--- src/rtl/keypad_if.sv ---
// Signal bundle between the keypad scanner and the keypad matrix / recorder control logic.
// The master side is the scanner; the slave side is the keypad plus its consumer.
interface keypad_if;
    logic [3:0] kypd_row;
    logic [3:0] kypd_col;
    logic [3:0] key_code;
    logic       key_valid;
    logic       key_held;

    modport master (
        input  kypd_row,
        output kypd_col, key_code, key_valid, key_held
    );

    modport slave (
        output kypd_row,
        input  kypd_col, key_code, key_valid, key_held
    );
endinterface

--- src/rtl/keypad_scanner.sv ---
// 4x4 matrix keypad column scanner, with a sweep resolver and a press/release debouncer.
// It emits a one-cycle key_valid strobe per accepted press and holds key_held until the debounced release.
module keypad_scanner #(
    parameter int SCAN_TICKS      = 8,
    parameter int DEBOUNCE_SWEEPS = 3
) (
    input  logic     cclk,
    input  logic     rst,
    keypad_if.master kp
);

    localparam int         DW        = (SCAN_TICKS > 1) ? $clog2(SCAN_TICKS) : 1;
    localparam logic [DW-1:0] LAST_TICK = DW'(SCAN_TICKS - 1);
    localparam logic [3:0] DB_TARGET = 4'(DEBOUNCE_SWEEPS);

    typedef enum logic [1:0] {IDLE, CONFIRM, PRESSED, RELEASE} state_t;
    typedef enum logic [1:0] {SW_NONE, SW_SINGLE, SW_MULTI} sweep_t;

    logic [3:0]    row_meta, row_sync;
    logic [DW-1:0] dwell;
    logic [1:0]    col_idx;
    logic          sample_tick, sweep_end;

    sweep_t     acc_kind, sweep_kind;
    logic [3:0] acc_code, sweep_code;

    state_t     state, state_next;
    logic [3:0] cnt, cnt_next, cnt_inc;
    logic [3:0] cand, cand_next;
    logic [3:0] code_q, code_next;
    logic       valid_q, valid_next, held_q, held_next;

    function automatic logic [3:0] decode_key(input logic [1:0] col, input logic [1:0] pos);
        logic [3:0] code;
        case ({col, pos})
            4'h0: code = 4'h1;  4'h1: code = 4'h4;  4'h2: code = 4'h7;  4'h3: code = 4'h0;
            4'h4: code = 4'h2;  4'h5: code = 4'h5;  4'h6: code = 4'h8;  4'h7: code = 4'hF;
            4'h8: code = 4'h3;  4'h9: code = 4'h6;  4'hA: code = 4'h9;  4'hB: code = 4'hE;
            default: code = 4'hA + 4'({2'b00, pos});
        endcase
        return code;
    endfunction

    // NOTE: sequential state uses non-blocking assignments so every flop samples pre-edge values.
    always_ff @(posedge cclk or posedge rst) begin
        if (rst) begin
            row_meta <= 4'hF;
            row_sync <= 4'hF;
        end else begin
            row_meta <= kp.kypd_row;
            row_sync <= row_meta;
        end
    end

    always_ff @(posedge cclk or posedge rst) begin
        if (rst) begin
            dwell   <= '0;
            col_idx <= 2'd0;
        end else if (dwell == LAST_TICK) begin
            dwell   <= '0;
            col_idx <= col_idx + 2'd1;
        end else begin
            dwell <= dwell + 1'b1;
        end
    end

    assign sample_tick = (dwell == LAST_TICK);
    assign sweep_end   = sample_tick && (col_idx == 2'd3);

    // Sweep result, including the sample that is being taken now.
    // NOTE: every always_comb output gets a default first, so the block cannot infer a latch.
    always_comb begin
        logic [1:0] pos;
        logic       one_low;
        sweep_kind = acc_kind;
        sweep_code = acc_code;
        pos        = 2'd0;
        one_low    = 1'b1;
        case (row_sync)
            4'b1110: pos = 2'd0;
            4'b1101: pos = 2'd1;
            4'b1011: pos = 2'd2;
            4'b0111: pos = 2'd3;
            default: one_low = 1'b0;
        endcase
        if (row_sync != 4'b1111) begin
            if (one_low && acc_kind == SW_NONE) begin
                sweep_kind = SW_SINGLE;
                sweep_code = decode_key(col_idx, pos);
            end else begin
                sweep_kind = SW_MULTI;
            end
        end
    end

    always_ff @(posedge cclk or posedge rst) begin
        if (rst) begin
            acc_kind <= SW_NONE;
            acc_code <= 4'h0;
        end else if (sample_tick) begin
            acc_kind <= sweep_end ? SW_NONE : sweep_kind;
            acc_code <= sweep_end ? 4'h0 : sweep_code;
        end
    end

    always_ff @(posedge cclk or posedge rst) begin
        if (rst) begin
            state   <= IDLE;
            cnt     <= 4'd0;
            cand    <= 4'h0;
            code_q  <= 4'h0;
            valid_q <= 1'b0;
            held_q  <= 1'b0;
        end else begin
            state   <= state_next;
            cnt     <= cnt_next;
            cand    <= cand_next;
            code_q  <= code_next;
            valid_q <= valid_next;
            held_q  <= held_next;
        end
    end

    assign cnt_inc = (cnt == 4'hF) ? cnt : cnt + 4'd1;

    always_comb begin
        state_next = state;
        cnt_next   = cnt;
        cand_next  = cand;
        code_next  = code_q;
        valid_next = 1'b0;
        held_next  = held_q;
        if (sweep_end) begin
            case (state)
                IDLE: if (sweep_kind == SW_SINGLE) begin
                    cand_next = sweep_code;
                    cnt_next  = 4'd1;
                    if (DB_TARGET == 4'd1) begin
                        code_next  = sweep_code;
                        valid_next = 1'b1;
                        held_next  = 1'b1;
                        state_next = PRESSED;
                    end else begin
                        state_next = CONFIRM;
                    end
                end
                CONFIRM: if (sweep_kind == SW_SINGLE && sweep_code == cand) begin
                    cnt_next = cnt_inc;
                    if (cnt_inc >= DB_TARGET) begin
                        code_next  = cand;
                        valid_next = 1'b1;
                        held_next  = 1'b1;
                        state_next = PRESSED;
                    end
                end else if (sweep_kind == SW_SINGLE) begin
                    cand_next = sweep_code;
                    cnt_next  = 4'd1;
                end else begin
                    cnt_next   = 4'd0;
                    state_next = IDLE;
                end
                PRESSED: if (sweep_kind == SW_NONE) begin
                    if (DB_TARGET == 4'd1) begin
                        held_next  = 1'b0;
                        cnt_next   = 4'd0;
                        state_next = IDLE;
                    end else begin
                        cnt_next   = 4'd1;
                        state_next = RELEASE;
                    end
                end
                RELEASE: if (sweep_kind == SW_NONE) begin
                    cnt_next = cnt_inc;
                    if (cnt_inc >= DB_TARGET) begin
                        held_next  = 1'b0;
                        cnt_next   = 4'd0;
                        state_next = IDLE;
                    end
                end else begin
                    cnt_next   = 4'd0;
                    state_next = PRESSED;
                end
                default: state_next = IDLE;
            endcase
        end
    end

    assign kp.kypd_col  = ~(4'b0001 << col_idx);
    assign kp.key_code  = code_q;
    assign kp.key_valid = valid_q;
    assign kp.key_held  = held_q;

endmodule
--- src/flat_wrapper.sv ---
// flat-port wrapper written by rule: the top's interface ports become plain ports
module keypad_scanner_flat 
#(
    parameter int SCAN_TICKS      = 8,
    parameter int DEBOUNCE_SWEEPS = 3
)
  (cclk, rst, kp_kypd_row, kp_kypd_col, kp_key_code, kp_key_valid, kp_key_held);
  keypad_if kp_i ();
  input  logic cclk;
  input  logic rst;
  input wire logic [$bits(kp_i.kypd_row)-1:0] kp_kypd_row;
  output wire logic [$bits(kp_i.kypd_col)-1:0] kp_kypd_col;
  output wire logic [$bits(kp_i.key_code)-1:0] kp_key_code;
  output wire logic [$bits(kp_i.key_valid)-1:0] kp_key_valid;
  output wire logic [$bits(kp_i.key_held)-1:0] kp_key_held;
  assign kp_i.kypd_row = kp_kypd_row;
  assign kp_kypd_col = kp_i.kypd_col;
  assign kp_key_code = kp_i.key_code;
  assign kp_key_valid = kp_i.key_valid;
  assign kp_key_held = kp_i.key_held;
  keypad_scanner #(.SCAN_TICKS(SCAN_TICKS), .DEBOUNCE_SWEEPS(DEBOUNCE_SWEEPS)) u_core (.cclk(cclk), .rst(rst), .kp(kp_i));
endmodule
--- config.mk ---
export PLATFORM = ihp-sg13g2
export DESIGN_NAME = keypad_scanner_flat
export DESIGN_NICKNAME = d
export VERILOG_FILES = /design/src/rtl/keypad_if.sv /design/src/rtl/keypad_scanner.sv /design/src/flat_wrapper.sv
export SDC_FILE = /design/constraint.sdc
export NUM_CORES = 1
export LEC_CHECK = 0
export ABC_AREA = 1
export BUFFER_PORTS_ARGS = -buffer_cell sg13g2_buf_4
export CAP_MARGIN = 20
export CORE_MARGIN = 25
export CORE_UTILIZATION = 55
export CTS_CLUSTER_DIAMETER = 30
export DETAILED_ROUTE_END_ITERATION = 6
export PLACE_DENSITY = 0.76
export SYNTH_ARGS = -nofsm -noshare
export SYNTH_HDL_FRONTEND = slang
export SYNTH_SLANG_ARGS = --single-unit
--- constraint.sdc ---
create_clock -name cclk -period 3 [get_ports cclk]
set_clock_uncertainty 0.05 [all_clocks]
set_input_delay 0.45 -clock cclk [delete_from_list [all_inputs] [get_ports cclk]]
set_output_delay 0.45 -clock cclk [all_outputs]
set_load 0.01 [all_outputs]
==> impl_metrics.csv, run 1 <==
group,metric,value,unit
synth,yosys.area_share.simple,32.8,%
timing,drv_fanout,0,
setup_path,critPathLaunchType,"flip-flop",
min_path,hold_path.startpoint,"u_core.row_meta[2]",
setup_path,r2r_start,"u_core.row_sync[3]",
synth,muxShareOfSynthArea,0,%
synth,syn_area,3370,um^2
floorplanning,fp.dieW,128,um
setup_path,crit_family,"simple AND/OR/NAND/NOR gates",
placement,routabilityCongestion,0.486,
timing,fin_crit_sh,59.4,%
finish,final_common_cell,"nand2_1",
power,powerDensity,237,nW/um^2
setup_path,critPathSlowestCell,"dfrbpq_1",
routing,dr.pass1.iters,4,
synth,dominantRegCellSynth,"dfrbpq_1",
routing,viasPerCell,5.43,
clock_tree,clkSinkCount,35,
synth,avgSynthCellArea,14.0,um^2
floorplanning,taps,0,
grt,grt_max_degree,9,
synth,ys_seq_elements,35,
finish,syn2layout_area_growth,11.8,%
run,drv_cap,0,
timing,min_period,1.78,ns
routing,drc,0,
grt,grt_pass1_vias,1504,
floorplanning,rows,20,
placement,placed_area,3610,um^2
clock_tree,cts_resized,0,
routing,drt-initial-drc-count,70,
power,peakVddDrop,2.42,mV
routing,ant_nets,0,
clock_tree,tritoncts,"done",
setup_path,reg2regPathDepth,15,
timing,worst-slew-pin-transition,0.286,ns
clock_tree,htree_levels,3,
synth,yosysSeqAreaShare,50.9,%
finish,diodes,0,
setup_path,cp_num_buf_inv,3,
clock_tree,insertion_delay,0.22,ns
clock_tree,numCtsBuffers,9,
setup_path,crit_type,"reg -> reg",
timing,drv_slew,0,
setup_path,cp.arrival,1.81,ns
synth,yosysUniqueCellTypes,21,
synth,synth_compound_area_share,7.38,%
synth,yosysWarnings,1,
timing,slew_headroom,88.6,%
grt,grt_pass1_wl,8450,um
setup_path,reg2reg_setup_slack,1.22,ns
min_path,min_path_type,"reg -> reg",
finish,final_cell_area,3760,um^2
clock_tree,clockBufferDepth,2,
clock_tree,cts-root-buf,"buf_4",
min_path,min_path_cells,0,
setup_path,end_kind,"flip-flop",
power,p_leak,148,nW
routing,wirelength,5080,um
placement,dp_hpwl,3950,um
setup_path,cp_max_fo,8,
setup_path,path_cells,"inv_1, nor2_1, nand2_2, nand2_2, nor2_2, nor2b_2, nand2_1, nand3_1, nand3_1, nor2_2, nand3_1, inv_1, nand2_2, buf_1, o21ai_1",
timing,fin_setup_tns,0,ns
finish,utilization,64.0,%
timing,hold_violations,0,
setup_path,r2r_end,"u_core.kp.key_code[2]",
floorplanning,start_util,57.3,%
floorplanning,io_pins,16,
synth,synth_xor_area_share,2.16,%
synth,synth_fp_nets,247,
finish,nets,277,
clock_tree,clk_pin_slew,0.04,ns
timing,fmax,561,MHz
routing,num_vias,1489,
outcome,status,"completed",
grt,grt_util_all_layers,4.75,%
setup_path,cp.required,3.03,ns
routing,routedWlPerCell,18.5,um
floorplanning,die_h,128,um
finish,layout-drive-gt1-share,15.7,%
synth,synth_comb_area_leader,"simple AND/OR/NAND/NOR gates",
grt,antenna_found_initial,0,
min_path,hold_path_end,"u_core.row_sync[2]",
placement,portBuffers,15,
grt,grt_overflow,0,
timing,rsz0062_at_grt,"no",
setup_path,crit_path_max_incr_delay,0.22,ns
clock_tree,cts_setup_buffers,0,
timing,setup_viol,0,
clock_tree,hold_buffers,0,
floorplanning,die-area,16400,um^2
floorplanning,fp.coreArea,5880,um^2
finish,layout_common_cells,"65 x nand2_1, 44 x inv_1, 35 x dfrbpq_1, 24 x buf_4, 23 x nor2_1",
synth,synthCells,241,
[cell usage after synthesis (2+ instances only)]
| library cell | count | area (um^2) |
|---|---|---|
| nand2_1 | 65 | 472 |
| inv_1 | 39 | 212 |
| dfrbpq_1 | 35 | 1710 |
| nor2_1 | 23 | 167 |
| nand3_1 | 20 | 181 |
| o21ai_1 | 15 | 136 |
| nor2_2 | 9 | 98.0 |
| a21oi_1 | 7 | 63.5 |
| nand2_2 | 7 | 76.2 |
| xnor2_1 | 4 | 58.1 |
| a22oi_1 | 2 | 21.7 |
| and2_1 | 2 | 18.1 |
| nand2b_1 | 2 | 18.1 |
| nor2b_1 | 2 | 18.1 |
| nor2b_2 | 2 | 25.4 |
| nor3_1 | 2 | 18.1 |
[worst max-delay path by stage]
stage,startpoint,endpoint,slack [ns],cells past startpoint
after floorplan,u_core.row_sync[3],u_core.state[1],1.56,17
after global placement,u_core.row_sync[0],u_core.kp.key_code[2],1.27,14
after detailed placement,u_core.row_sync[3],u_core.kp.key_code[3],1.26,15
after CTS,u_core.row_sync[3],u_core.kp.key_code[2],1.23,15
after global routing,u_core.row_sync[3],u_core.kp.key_code[2],0.99,15
final,u_core.row_sync[3],u_core.kp.key_code[2],1.22,15
[worst register-to-register path, stage by stage, from the launching register on]
cell and delay [ns]:
dfrbpq_1 0.22, inv_1 0.06, nor2_1 0.09, nand2_2 0.09, nand2_2 0.07, nor2_2 0.04, nor2b_2 0.14, nand2_1 0.14
nand3_1 0.08, nand3_1 0.10, nor2_2 0.08, nand3_1 0.14, inv_1 0.07, nand2_2 0.06, buf_1 0.14, o21ai_1 0.11
[cell type report]
cell class,instances,area [um^2]
Fill cell,311,2110
Sequential cell,35,1710
Multi-Input combinational cell,166,1430
Timing Repair Buffer,20,254
Inverter,39,212
Clock buffer,9,131
Clock inverter,5,27.2
[through the flow]
step	cells	total power, W	worst slack, ns	hold WS (ns)
CTS	274	0.000899	1.23	0.142
detailed placement	260	0.000679	1.26	0.134
finish	274	0.000891	1.22	0.142
global placement	260	0.000678	1.27	0.134
global route	274	0.000923	0.986	0.143
floorplan	241	0.000668	1.56	0.134
[sequential cells by signal, indices dropped and copies added (netlist names), 3 cells and up]
name / count
u_core.acc_code: 4
u_core.cand: 4
u_core.row_meta: 4
u_core.kp.key_code: 4
u_core.cnt: 4
u_core.row_sync: 4
u_core.dwell: 3
[where the power goes]
| part | total (W) | internal (W) | switching [W] |
|---|---|---|---|
| sequential | 0.000637 | 0.000633 | 0.00000356 |
| clock | 0.000218 | 0.000115 | 0.000103 |
| combinational | 0.0000358 | 0.0000134 | 0.0000224 |
| total | 0.000891 | 0.000761 | 0.000129 |
[per-layer routing]
layer / wire length, um / global-route usage (%)
Metal2: 2640 / 12.0
Metal3: 2240 / 7.49
Metal4: 172 / 0
Metal5: 17 / 0
[kinds of logic after synthesis]
family                 after synthesis
AO/OA/AOI/OAI                       26
XOR/XNOR                             5
buffers and inverters               40
flip-flops                          35
AND/OR/NAND/NOR                    135
(Power assumes the default switching activity.)
==> run 2, diff against run 1 <==
==> constraint.sdc (replaced) <==
create_clock -name cclk -period 1.8 [get_ports cclk]
set_clock_uncertainty 0.05 [all_clocks]
set_input_delay 0.27 -clock cclk [delete_from_list [all_inputs] [get_ports cclk]]
set_output_delay 0.27 -clock cclk [all_outputs]
set_load 0.01 [all_outputs]
==> run 2 against run 1 <==
Against the previous run:
- critical path depth increased by 1
- combinational power up 80%
- clock-buffer cell count unchanged
- design area grew 3.2%
- maximum frequency increased by 6.6%
- register-to-register slack got worse by 1.1 ns
- cell count grew 3.6%
- first-iteration DRC count shrank 36%
- via count grew 0.74%
- critical endpoint is now u_core.cnt[2]
- highest routed layer is now Metal4
==> impl_metrics.csv, run 2 (synthesis gave the netlist of run 1 again) <==
group,metric,value,unit
power,p_leak,140,nW
setup_path,path_cells,"inv_1, nor2_1, nand2_2, nand2_2, nor2_2, nor2b_2, buf_8, nand2_1, nand3_1, nand2_1, nor2_2, nand3_1, buf_4, buf_1, nand3b_1, o21ai_1",
placement,dp_hpwl,3950,um
setup_path,crit_type,"reg -> reg",
routing,wirelength,5090,um
clock_tree,numCtsBuffers,9,
routing,num_vias,1500,
floorplanning,taps,0,
power,combPwrFrac,4.3,%
floorplanning,io_pins,16,
finish,final_common_cell,"nand2_1",
placement,placed_area,3650,um^2
timing,setup_viol,0,
timing,min_period,1.67,ns
clock_tree,clkSinkCount,35,
finish,final_cell_area,3890,um^2
grt,antenna_found_initial,0,
timing,drv_fanout,0,
min_path,min_path_type,"in -> reg",
grt,grt_util_all_layers,4.72,%
min_path,hold_path.startpoint,"kp_kypd_row[3]",
clock_tree,clockBufferDepth,2,
finish,seq_area,1710,um^2
finish,nets,287,
grt,grt_pass1_vias,1499,
power,internal-power,0.00127,W
timing,drv_slew,0,
clock_tree,insertion_delay,0.22,ns
outcome,status,"completed",
min_path,min_path_cells,2,
setup_path,cp.required,1.84,ns
routing,drc,0,
floorplanning,fp.dieW,128,um
min_path,hold_path_end,"u_core.row_meta[3]",
finish,diodes,0,
floorplanning,fp.coreArea,5880,um^2
timing,fmax,599,MHz
timing,fin_crit_sh,92.8,%
setup_path,cp.arrival,1.71,ns
setup_path,crit_start,"u_core.row_sync[3]",
timing,hold_ws,0.116,ns
finish,syn2layout_area_growth,15.4,%
routing,routedWlPerCell,17.9,um
routing,dr.pass1.iters,4,
setup_path,cp_num_buf_inv,4,
clock_tree,hold_buffers,0,
floorplanning,start_util,57.3,%
run,drv_cap,0,
power,p_sw,0.000220,W
finish,nFillCells,311,
setup_path,reg2regPathDepth,16,
timing,slew_headroom,90.6,%
power,power.switching_fraction,14.8,%
finish,utilization,66.1,%
routing,ant_nets,0,
finish,layout_common_cells,"60 x nand2_1, 44 x inv_1, 35 x dfrbpq_1, 25 x buf_4, 22 x nor2_1",
placement,pre_cts_ws,0.123,ns
clock_tree,clk_pin_slew,0.04,ns
power,powerDensity,384,nW/um^2
setup_path,r2r_start,"u_core.row_sync[3]",
setup_path,crit_family,"simple AND/OR/NAND/NOR gates",
setup_path,cp_max_fo,6,
grt,grt_overflow,0,
routing,drt-initial-drc-count,45,
timing,setup_slack,0.129,ns
grt,grt_pass1_wl,8430,um
floorplanning,die_h,128,um
timing,hold_violations,0,
setup_path,critPathSlowestCell,"dfrbpq_1",
power,p_seq_share,71.2,%
placement,routabilityCongestion,0.484,
finish,layout-drive-gt1-share,18.7,%
grt,grt_max_degree,9,
setup_path,crit_path_max_incr_delay,0.22,ns
finish,multi_input_area,1450,um^2
clock_tree,htree_levels,3,
power,peakVddDrop,5.53,mV
floorplanning,rows,20,
setup_path,end_kind,"flip-flop",
floorplanning,die-area,16400,um^2
clock_tree,cts-root-buf,"buf_4",
power,p_clk_share,24.5,%
routing,viasPerCell,5.28,
setup_path,critPathLaunchType,"flip-flop",
clock_tree,tritoncts,"done",
timing,worst-slew-pin-transition,0.235,ns
placement,portBuffers,15,
setup_path,r2r_end,"u_core.cnt[2]",
setup_path,reg2reg_setup_slack,0.13,ns
==> run 2: cell types whose count changed in the layout (fill, tap and decap cells not counted), sizes merged <==
| cell | delta |
|---|---|
| buf | +10 |
==> run 2: repair_timing <==
| item | in CTS | in global routing |
|---|---|---|
| resized for setup | 0 | 7 |
| setup endpoints to repair | 0 | 15 |
| setup buffers | 0 | 5 |
==> run 2: power by group through the flow <==
stage | clock [W] | sequential [W] | combinational [W]
after CTS | 0.000377 | 0.00106 | 0.0000619
after detailed placement | 0 | 0.00107 | 0.0000613
after global placement | 0 | 0.00107 | 0.0000597
final | 0.000366 | 0.00106 | 0.0000644
after floorplan | 0 | 0.00107 | 0.0000426
after global routing | 0.000405 | 0.00106 | 0.0000725
==> run 2: metrics by stage <==
| stage | cells | setup TNS [ns] | total power (W) |
|---|---|---|---|
| 6_report | 284 | 0 | 0.00149 |
| 3_3_place_gp | 266 | 0 | 0.00113 |
| 4_1_cts | 280 | 0 | 0.00150 |
| 2_1_floorplan | 241 | 0 | 0.00111 |
| 5_1_grt | 284 | -0.0105 | 0.00154 |
| 3_5_place_dp | 266 | 0 | 0.00113 |
==> run 2: worst max path at each step <==
stage | to | depth (start not counted)
2_1_floorplan | u_core.state[1] | 17
3_3_place_gp | u_core.kp.key_code[1] | 14
3_5_place_dp | u_core.kp.key_code[2] | 16
4_1_cts | u_core.kp.key_code[1] | 15
5_1_grt | u_core.cnt[2] | 16
6_report | u_core.cnt[2] | 16
==> run 2: final cells by class <==
cell class | count | area share, %
clock buffer | 9 | 3.36
clock inverter | 5 | 0.700
inverter | 39 | 5.46
multi-input combinational | 166 | 37.3
sequential | 35 | 44.1
timing repair buffer | 30 | 9.10
==> run 2: layer usage <==
| layer | up-vias | GRT usage (%) | routed length, um |
|---|---|---|---|
| Metal5 | - | 0 | 0 |
| Metal4 | 0 | 0 | 113 |
| Metal3 | 27 | 7.46 | 2220 |
| Metal2 | 616 | 11.9 | 2760 |
| Metal1 | 857 | - | - |
